`src/rtl/stream_rx_fifo_if.sv`:
```
// Handshake bundle between the delay-line stream, the receive FIFO and its consumer.
// The o_drop_cnt member exists only when RX_DROP_CNT_EN is defined.
interface stream_rx_fifo_if #(
    parameter int WIDTH = 8,
    parameter int DEPTH = 4
);
    logic [WIDTH-1:0]         i_data;
    logic                     i_valid;
    logic                     i_ready;
    logic [WIDTH-1:0]         o_data;
    logic                     o_valid;
    logic                     o_full;
    logic [$clog2(DEPTH):0]   o_level;
    logic                     o_overflow;
`ifdef RX_DROP_CNT_EN
    logic [7:0]               o_drop_cnt;
`endif

`ifdef RX_DROP_CNT_EN
    modport master (output i_data, i_valid, i_ready,
                    input  o_data, o_valid, o_full, o_level, o_overflow, o_drop_cnt);
    modport slave  (input  i_data, i_valid, i_ready,
                    output o_data, o_valid, o_full, o_level, o_overflow, o_drop_cnt);
`else
    modport master (output i_data, i_valid, i_ready,
                    input  o_data, o_valid, o_full, o_level, o_overflow);
    modport slave  (input  i_data, i_valid, i_ready,
                    output o_data, o_valid, o_full, o_level, o_overflow);
`endif
endinterface

```
`src/rtl/stream_rx_fifo.sv`:
```
// Show-ahead receive FIFO with no upstream backpressure; words arriving while full are dropped.
// Define RX_DROP_CNT_EN to add the saturating 8-bit dropped-word counter (o_drop_cnt).
module stream_rx_fifo #(
    parameter int WIDTH = 8,
    parameter int DEPTH = 4
) (
    input  logic             clk,
    input  logic             rst,
    stream_rx_fifo_if.slave  bus
);
    localparam int PW = (DEPTH > 1) ? $clog2(DEPTH) : 1;
    localparam int LW = $clog2(DEPTH) + 1;

    logic [WIDTH-1:0] mem [DEPTH];
    logic [PW-1:0]    wrPtr_q, wrPtr_d;
    logic [PW-1:0]    rdPtr_q, rdPtr_d;
    logic [LW-1:0]    level_q, level_d;
    logic             overflow_q, overflow_d;
    logic             empty, full, doRead, doWrite, doDrop;

    // Pointers wrap explicitly so that DEPTH need not be a power of two.
    function automatic logic [PW-1:0] nextPtr(input logic [PW-1:0] p);
        return (p == PW'(DEPTH - 1)) ? '0 : p + PW'(1);
    endfunction

    always_comb begin
        empty      = (level_q == '0);
        full       = (level_q == LW'(DEPTH));
        doRead     = !empty && bus.i_ready;
        doWrite    = bus.i_valid && (!full || doRead);
        doDrop     = bus.i_valid && full && !doRead;
        wrPtr_d    = wrPtr_q;
        rdPtr_d    = rdPtr_q;
        level_d    = level_q;
        overflow_d = overflow_q || doDrop;
        if (doWrite) wrPtr_d = nextPtr(wrPtr_q);
        if (doRead)  rdPtr_d = nextPtr(rdPtr_q);
        case ({doWrite, doRead})
            2'b10:   level_d = level_q + LW'(1);
            2'b01:   level_d = level_q - LW'(1);
            default: level_d = level_q;
        endcase
    end

    always_ff @(posedge clk) begin
        if (rst) begin
            wrPtr_q    <= '0;
            rdPtr_q    <= '0;
            level_q    <= '0;
            overflow_q <= 1'b0;
        end else begin
            wrPtr_q    <= wrPtr_d;
            rdPtr_q    <= rdPtr_d;
            level_q    <= level_d;
            overflow_q <= overflow_d;
        end
    end

    // Storage is deliberately not reset; empty-state output masking hides stale words.
    always_ff @(posedge clk) begin
        if (!rst && doWrite) begin
            mem[wrPtr_q] <= bus.i_data;
        end
    end

    assign bus.o_data     = empty ? '0 : mem[rdPtr_q];
    assign bus.o_valid    = !empty;
    assign bus.o_full     = full;
    assign bus.o_level    = level_q;
    assign bus.o_overflow = overflow_q;

`ifdef RX_DROP_CNT_EN
    logic [7:0] dropCnt_q, dropCnt_d;

    always_comb begin
        dropCnt_d = dropCnt_q;
        if (doDrop && (dropCnt_q != 8'hFF)) dropCnt_d = dropCnt_q + 8'd1;
    end

    always_ff @(posedge clk) begin
        if (rst) dropCnt_q <= '0;
        else     dropCnt_q <= dropCnt_d;
    end

    assign bus.o_drop_cnt = dropCnt_q;
`endif
endmodule

```
`src/flat_wrapper.sv`:
```
// flat-port wrapper written by rule: the top's interface ports become plain ports
module stream_rx_fifo_flat 
#(
    parameter int WIDTH = 8,
    parameter int DEPTH = 4
)
  (clk, rst, bus_i_data, bus_i_valid, bus_i_ready, bus_o_data, bus_o_valid, bus_o_full, bus_o_level, bus_o_overflow);
  stream_rx_fifo_if #(.WIDTH(WIDTH), .DEPTH(DEPTH)) bus_i ();
  input  logic clk;
  input  logic rst;
  input wire logic [$bits(bus_i.i_data)-1:0] bus_i_data;
  input wire logic [$bits(bus_i.i_valid)-1:0] bus_i_valid;
  input wire logic [$bits(bus_i.i_ready)-1:0] bus_i_ready;
  output wire logic [$bits(bus_i.o_data)-1:0] bus_o_data;
  output wire logic [$bits(bus_i.o_valid)-1:0] bus_o_valid;
  output wire logic [$bits(bus_i.o_full)-1:0] bus_o_full;
  output wire logic [$bits(bus_i.o_level)-1:0] bus_o_level;
  output wire logic [$bits(bus_i.o_overflow)-1:0] bus_o_overflow;
  assign bus_i.i_data = bus_i_data;
  assign bus_i.i_valid = bus_i_valid;
  assign bus_i.i_ready = bus_i_ready;
  assign bus_o_data = bus_i.o_data;
  assign bus_o_valid = bus_i.o_valid;
  assign bus_o_full = bus_i.o_full;
  assign bus_o_level = bus_i.o_level;
  assign bus_o_overflow = bus_i.o_overflow;
  stream_rx_fifo #(.WIDTH(WIDTH), .DEPTH(DEPTH)) u_core (.clk(clk), .rst(rst), .bus(bus_i));
endmodule
```
`config.mk`:
```
export PLATFORM = asap7
export DESIGN_NAME = stream_rx_fifo_flat
export DESIGN_NICKNAME = d
export VERILOG_FILES = /design/src/rtl/stream_rx_fifo_if.sv /design/src/rtl/stream_rx_fifo.sv /design/src/flat_wrapper.sv
export SDC_FILE = /design/constraint.sdc
export NUM_CORES = 1
export LEC_CHECK = 0
export BUFFER_PORTS_ARGS = -buffer_cell BUFx4_ASAP7_75t_R
export CAP_MARGIN = 20
export CORE_MARGIN = 1
export CORE_UTILIZATION = 45
export CORNER = TC
export DETAILED_ROUTE_END_ITERATION = 12
export PLACE_DENSITY = 0.78
export SETUP_SLACK_MARGIN = 20.0
export SKIP_LAST_GASP = 1
export SLEW_MARGIN = 30
export SYNTH_ARGS = -nofsm -noshare
export SYNTH_HDL_FRONTEND = slang
export SYNTH_SLANG_ARGS = --single-unit
```
`constraint.sdc`:
```
# times in ps, capacitances in fF
create_clock -name clk -period 200 [get_ports clk]
set_input_delay 30 -clock clk [delete_from_list [all_inputs] [get_ports clk]]
set_output_delay 30 -clock clk [all_outputs]
set_load 2 [all_outputs]
```
---- After elaboration in Yosys (flattened, before gate mapping) ----
Memories as Yosys holds them, arrays and structs flattened. A register that Yosys moved wholly into a read port is not among the register bits.
Cells that the tools add are included.
storage, ports and cells
  memories kept ........................... 1
  memory bits (writable) .................. 32
  logic and storage cells ................. 35
  bits in latches ......................... 0
  register bits after elaboration ......... 8
  memory bits (read-only) ................. 0
  output and inout bits ................... 14
memories
  name        words  width  rd ports  clocked after memory_dff  write ports  RTL line              source
  u_core.mem  4      8      1         1                         1            stream_rx_fifo.sv:14  logic [WIDTH-1:0] mem [DEPTH];
operators by class
  multiplexer cells ....................... 8
  equality and inequality tests ........... 5
  bitwise logic cells ..................... 0
  shift operators ......................... 0
  reduce and logical (&&, ||, !) cells .... 13
  multiply operators ...................... 0
  add/subtract/negate cells ............... 4
  $lt $le $gt $ge ......................... 0
  div/mod/pow operators ................... 0
operators by type and width
  kind                                                                    count
  2-bit 2-to-1 mux                                                        4
  8-bit 2-to-1 mux                                                        1
  2-bit equality test (second input constant)                             3
  3-bit case mux with 2 select lines                                      1
  1-bit logical AND                                                       5
  2-bit by 1-bit adder with 2-bit output (second input constant)          2
  1-bit zero test                                                         4
  3-bit by 1-bit adder with 3-bit output (second input constant)          1
  3-bit equality test (second input constant)                             1
  3-bit zero test                                                         1
  3-bit by 1-bit subtractor with 3-bit output (second input constant)     1
  2-bit by 1-bit equality test with 1-bit output (second input constant)  1
  1-bit logical OR                                                        2
  1-bit 2-to-1 mux                                                        2
  2-bit nonzero test                                                      1

---- Logic depth before layout (Yosys ltp) ----
Gate-level depths: netlist (run 1).
  word-level depth ........................ 8
  mapped depth ............................ 7
  depth with buffers taken out ............ 4

---- Worst setup path before layout (run 1) ----
OpenSTA, ideal clock, no wires.
  path type ............................... reg2reg
  from .................................... reg u_core.wrPtr_q[0]
  to ...................................... reg u_core.wrPtr_q[1]
  setup time .............................. 21.6 ps
  setup slack ............................. -26.1 ps
  cell stages (with the launch flop) ...... 6
  arrival time ............................ 204.5 ps
  path through ............................ DFFHQNx1 > INVx1 > OA211x2 > BUFx3 > OR3x1 > NAND2x1
on the way
  longest elaborated chain between the ends .. 2
  elaborated cells on any way between the ends .. 3
  those cells by class .................... add/sub (1); eq/ne (1); mux (1)
ends and longest elaborated chain
  element                                                                        RTL line              source
  start, declared                                                                stream_rx_fifo.sv:15  logic [PW-1:0] wrPtr_q, wrPtr_d;
  start signal, assigned                                                         stream_rx_fifo.sv:52  wrPtr_q <= wrPtr_d;
  2-bit by 1-bit adder with 2-bit output or 2-bit equality test (tied branches)  stream_rx_fifo.sv:23  return (p == PW'(DEPTH - 1)) ? '0 : p + PW'(1);
  2-bit 2-to-1 mux *                                                             stream_rx_fifo.sv:23
Every way passes the cells marked *; elsewhere a longest branch is shown, timed or not.
A chain may end at the register's enable or synchronous reset.

==> results of run 1 <==
[cell type report]
type,count,area (um2)
fill,332,25.4
multi-input combinational,150,15.8
sequential,42,12.2
timing repair buffer,70,8.03
inverter,44,2.11
tap,60,1.75
clock buffer,8,1.12
timing repair inverter,1,0.0875
[critical path, delay by kind of cell (launching register included)]
family | cells | cell delay [ps]
simple gates | 1 | 14
compound gates | 2 | 61
flops | 1 | 61
buf+inv | 2 | 58
[stage by stage]
step / instances / TNS [ps] / utilization / hold slack [ps]
floorplan: 249 / -454 / - / 39.0
global placement: 348 / -560 / 0.548 / 65.0
detailed placement: 348 / -674 / 0.548 / 65.5
CTS: 371 / -2159 / 0.609 / 8.99
global route: 375 / -2632 / 0.618 / 7.65
finish: 375 / -2370 / 0.618 / 9.83
[sequential cells by signal (all words and copies together), names as in the netlist, named ones only]
name	flops
u_core.mem	32
u_core.bus.o_level	3
u_core.rdPtr_q	2
u_core.wrPtr_q	2
u_core.bus.o_overflow	1
[per-layer routing]
metal  part of all wire  vias up
M2                 0.38     1289
M3                 0.50      172
M7                    0        -
M5                0.024        0
M1                    -      987
M4                0.095       16
M6                    0        0
[synth_stat cells (3+ instances only)]
cell type,n
OA21x2,19
OA211x2,18
OR3x1,7
OR4x1,9
AND2x2,5
NAND2x1,20
DFFHQNx1,42
BUFx2,7
AND4x2,6
INVx1,43
AO21x1,14
AO21x2,10
BUFx6f,4
AND4x1,12
NOR2x1,5
AND3x1,14
XOR2x2,3
[path summary, 6_finish.rpt]
path / to / cells past startpoint
max: bus_o_data[1] / 5
min: u_core.mem[1][2] / 3
max reg2reg: u_core.mem[2][0] / 7
min reg2reg: u_core.mem[2][4] / 2
[power groups by stage]
| stage | Combinational (mW) | Clock, mW | Sequential [mW] |
|---|---|---|---|
| 5_1_grt | 0.244 | 0.197 | 0.372 |
| 4_1_cts | 0.230 | 0.190 | 0.369 |
| 2_1_floorplan | 0.161 | 0 | 0.380 |
| 6_report | 0.233 | 0.190 | 0.369 |
| 3_3_place_gp | 0.204 | 0 | 0.381 |
| 3_5_place_dp | 0.207 | 0 | 0.382 |
[kinds of logic (layout without fill, tap and decap cells)]
group	after synthesis	after routing	synth area share
xor+xnor	3	3	0.0156
simple gates	80	81	0.246
flops	42	42	0.397
compound gates	66	66	0.228
buf+inv	58	123	0.113
[timing repair]
item                                    in CTS  in global routing
resized for setup                           50                  5
hold endpoints to repair                     0                  0
endpoints found under the setup margin      56                 56
cloned                                       3                  0
pin swaps                                   22                  5
setup buffers                               12                  4
==> flow_summary.toml, run 1 <==
[status]
run_status = "complete, but fails checks"
violations = "negative setup slack"

[power_and_ir_drop]
p_leak_nw = 43.6
p_clk_frac = 0.240
power.density_mw_per_mm2 = 19300
seqPwrFrac = 0.466
combPwrFrac = 0.295
p_total_uw = 792
p_sw_uw = 212
ir_worst_vdd_mv = 4.70
swShare = 0.267
p_int_uw = 581

[clock_network]
cts_hold_buf = 0
clk_path_buf_depth = 2
cts_tree = "done"
clk_pin_slew_worst_paths_ps = 42
h-tree-depth = 2
cts_root_buf = "BUFx2"
cts_buffers = 5
clk_latency_ps = 55
clock-sinks = 42

[grt]
busiest_layer = "M2"
overflow = 0
track_usage = 0.0778
grt_max_degree = 33
m3_usage = 0.156
grt_pass1_wl_um = 1060
first_global_vias = 2207
grt_util_m4 = 0.0187
m2_usage = 0.178

[final_layout]
drive_gt1_frac = 0.495
antenna_cells = 0
fin_nets = 326
synthToLayoutAreaGrowth_pct = 33.2
final_cell_mix = "42 x DFFHQNx1, 38 x INVx1, 25 x BUFx6f"
final_area_um2 = 41.1
final_common_cell = "DFFHQNx1"

[placement]
dp_hpwl_um = 434
io_buffers = 25
place_area_um2 = 36.5
dp_slack_ps = -23.6
gp_congestion = 0.524

[timing]
setup_viol = 52
drv_slew = 0
worstMarginPinSlew_ps = 67.6
max-slew-margin-rel = 0.789
finalCriticalPeriod_ps = 293
fin_worst_skew_ps = 4.87
layout_setup_ws_ps = -92.7
hold_viol = 0
clock.fmax_mhz = 3420
rsz0062_at_grt = "true"
fin_crit_sh = 1.46

[routing]
antenna_left = 0
wl_m2_um = 252
wl_m3_um = 337
viasPerCell = 6.57
vias = 2464
dr_wl_m4_um = 64
routed_wl_um = 671
drc = 0
firstDrtPassIters = 4
routedWlPerCell_um = 1.79
drt-initial-drc-count = 51

[worst_hold_path]
hp-class = "in2reg"
min-delay-start = "bus_i_data[2]"

[critical_path]
path_cells = "BUFx10 > NAND2x1 > OA211x2 > OA21x2 > BUFx4"
r2r-start = "u_core.bus.o_level[0]"
end_kind = "output port"
r2r_slack_ps = -48
crit_required_ps = 170
crit_fanout = 32
critPathMaxStageDelay_ps = 61
crit_type = "reg2out"
crit_slowest_cell = "DFFHQNx1"
worstSetupStartpointType = "register"
cp_data_arrival_time_ps = 263

[synth]
syn_inst = 249
syn_area_per_cell_um2 = 0.124
synth_cell_types = 28
yosys_warnings = 1
synthArstFlopShare = 0
ys.flop_type = "DFFHQNx1"
yosys.area.top_type_share = 0.397
synth_top_area_cell = "DFFHQNx1"
synth_area_leaders = "DFFHQNx1 40%, OA211x2 6.8%, OA21x2 6.3%, INVx1 6.1%, NAND2x1 5.7%"
synth-seq-cells = 42
synth_fp_nets = 261
synth_seq_area_share = 0.397
synth_area_um2 = 30.9

[die]
start_util = 0.464
num_rows = 30
die_h_um = 10.3
dieArea_um2 = 106
coreArea_um2 = 66.5
die_x_um = 10.3
ios = 26

[flow_run]
cap_viol_max_count = 0
No activity file was read; power rests on OpenSTA's default activity.
==> run 2, diff against run 1 <==
--- a/config.mk
+++ b/config.mk
@@ -11,7 +11,7 @@
 export CORE_UTILIZATION = 45
 export CORNER = TC
 export DETAILED_ROUTE_END_ITERATION = 12
-export PLACE_DENSITY = 0.78
+export PLACE_DENSITY = 0.76
 export SETUP_SLACK_MARGIN = 20.0
 export SKIP_LAST_GASP = 1
 export SLEW_MARGIN = 30
==> constraint.sdc (replaced) <==
# times in ps, capacitances in fF
create_clock -name clk -period 370 [get_ports clk]
set_input_delay 55.5 -clock clk [delete_from_list [all_inputs] [get_ports clk]]
set_output_delay 55.5 -clock clk [all_outputs]
set_load 2 [all_outputs]
==> flow_summary.toml, run 2 (synthesis gave the netlist of run 1 again) <==
[clock_network]
clk_pin_slew_worst_paths_ps = 37
clk_path_buf_depth = 2
cts_root_buf = "BUFx2"
cts_buffers = 5
cts_hold_buf = 0
postCtsSetupRepairBufs = 0
cts.repair.resized = 0
cts_tree = "done"
clock-sinks = 42
clk_latency_ps = 54
h-tree-depth = 2

[status]
run_status = "completed"

[flow_run]
cap_viol_max_count = 0

[timing]
drv_slew = 0
finalSetupTns_ps = 0
setup_viol = 0
hold_viol = 0
finalCriticalPeriod_ps = 334
max-slew-margin-rel = 0.699
fin_worst_skew_ps = 4.01
holdWs_ps = 31.5
layout_setup_ws_ps = 36.1
worstMarginPinSlew_ps = 96.4
rsz0062_at_grt = "false"
fin_crit_sh = 0.902
clock.fmax_mhz = 3000

[placement]
dp_hpwl_um = 397
dp_slack_ps = 102
dp.cells = 323
io_buffers = 25
gp_congestion = 0.517
place_area_um2 = 33.9

[worst_hold_path]
hold_end = "u_core.wrPtr_q[1]"
min-delay-start = "rst"
holdPathStages = 3
hp-class = "in2reg"

[critical_path]
r2r-start = "u_core.bus.o_level[2]"
crit_fanout = 9
crit_slowest_cell = "DFFHQNx1"
crit_type = "reg2out"
cp_data_arrival_time_ps = 278
cp_top_family = "flip-flops"
reg2reg_to = "u_core.mem[1][5]"
rr_worst_depth = 4
cp_num_buf_inv = 2
end_kind = "output port"
crit_required_ps = 315
path_cells = "INVx1 > OA211x2 > OA21x2 > BUFx4"
worstSetupStartpointType = "register"
r2r_slack_ps = 104
critPathMaxStageDelay_ps = 84

[final_layout]
drive_gt1_frac = 0.376
final_common_cell = "INVx1"
synthToLayoutAreaGrowth_pct = 12.0
final_cell_mix = "43 x INVx1, 42 x DFFHQNx1, 25 x BUFx4"
top_register = "u_core.mem"
antenna_cells = 0
final_area_um2 = 34.6
post-route-util = 0.520
stdcell_count = 331
largest_register_ffs = 32
fill_cells = 360
fin_nets = 282

[grt]
grt_pass1_wl_um = 942
grt_max_degree = 33
track_usage = 0.0682
first_global_vias = 2024
overflow = 0

[routing]
drc = 0
drt-initial-drc-count = 36
vias = 2171
firstDrtPassIters = 3
routed_wl_um = 574
routedWlPerCell_um = 1.73
antenna_left = 0
viasPerCell = 6.56

[die]
ios = 26
die_h_um = 10.3
num_rows = 30
coreArea_um2 = 66.5
die_x_um = 10.3
dieArea_um2 = 106
start_util = 0.464

[power_and_ir_drop]
ir_worst_vdd_mv = 2.24
p_leak_nw = 30.4
power.density_mw_per_mm2 = 10900
p_total_uw = 376
run 2: changes by cell type in the layout (fill, tap and decap cells not counted), sizes merged:
| cell | change |
|---|---|
| BUF | -42 |
| INV | -1 |
| NAND2 | -1 |
run 2: tightest hold or removal path, cell delays in order:
cell,delay (ps)
BUFx4,24
OR3x1,17
NAND2x1,7
run 2: worst max path at each step:
stage	slack, ps	from	to	depth (start not counted)
2_1_floorplan	133	register	bus_o_data[0]	4
3_3_place_gp	103	bus_i_ready	u_core.mem[1][0]	5
3_5_place_dp	102	bus_i_ready	u_core.mem[1][0]	5
4_1_cts	36	register	bus_o_data[4]	4
5_1_grt	24	register	bus_o_data[7]	4
6_report	36	register	bus_o_data[4]	4
run 2: report_power, final:
group          internal (mW)  switching (mW)
Clock                 0.0284          0.0434
Sequential             0.185          0.0151
Combinational         0.0564          0.0470
run 2: layout make-up:
class,count,area [um2],share of cell area
clock buffer,8,0.714,0.0207
multi-input combinational,149,15.1,0.437
inverter,44,1.94,0.0561
tap,60,1.75,0.0506
sequential,42,12.2,0.354
timing repair buffer,28,2.81,0.0814
run 2: layer usage:
metal,up-vias,share of wire,wire (um),global-route usage
M1,898,-,-,-
M2,1152,0.40,231,0.154
M3,108,0.48,275,0.135
M4,13,0.091,52,0.0210
M5,0,0.023,13,0.0206
M6,0,0,0,0
M7,-,0,0,0
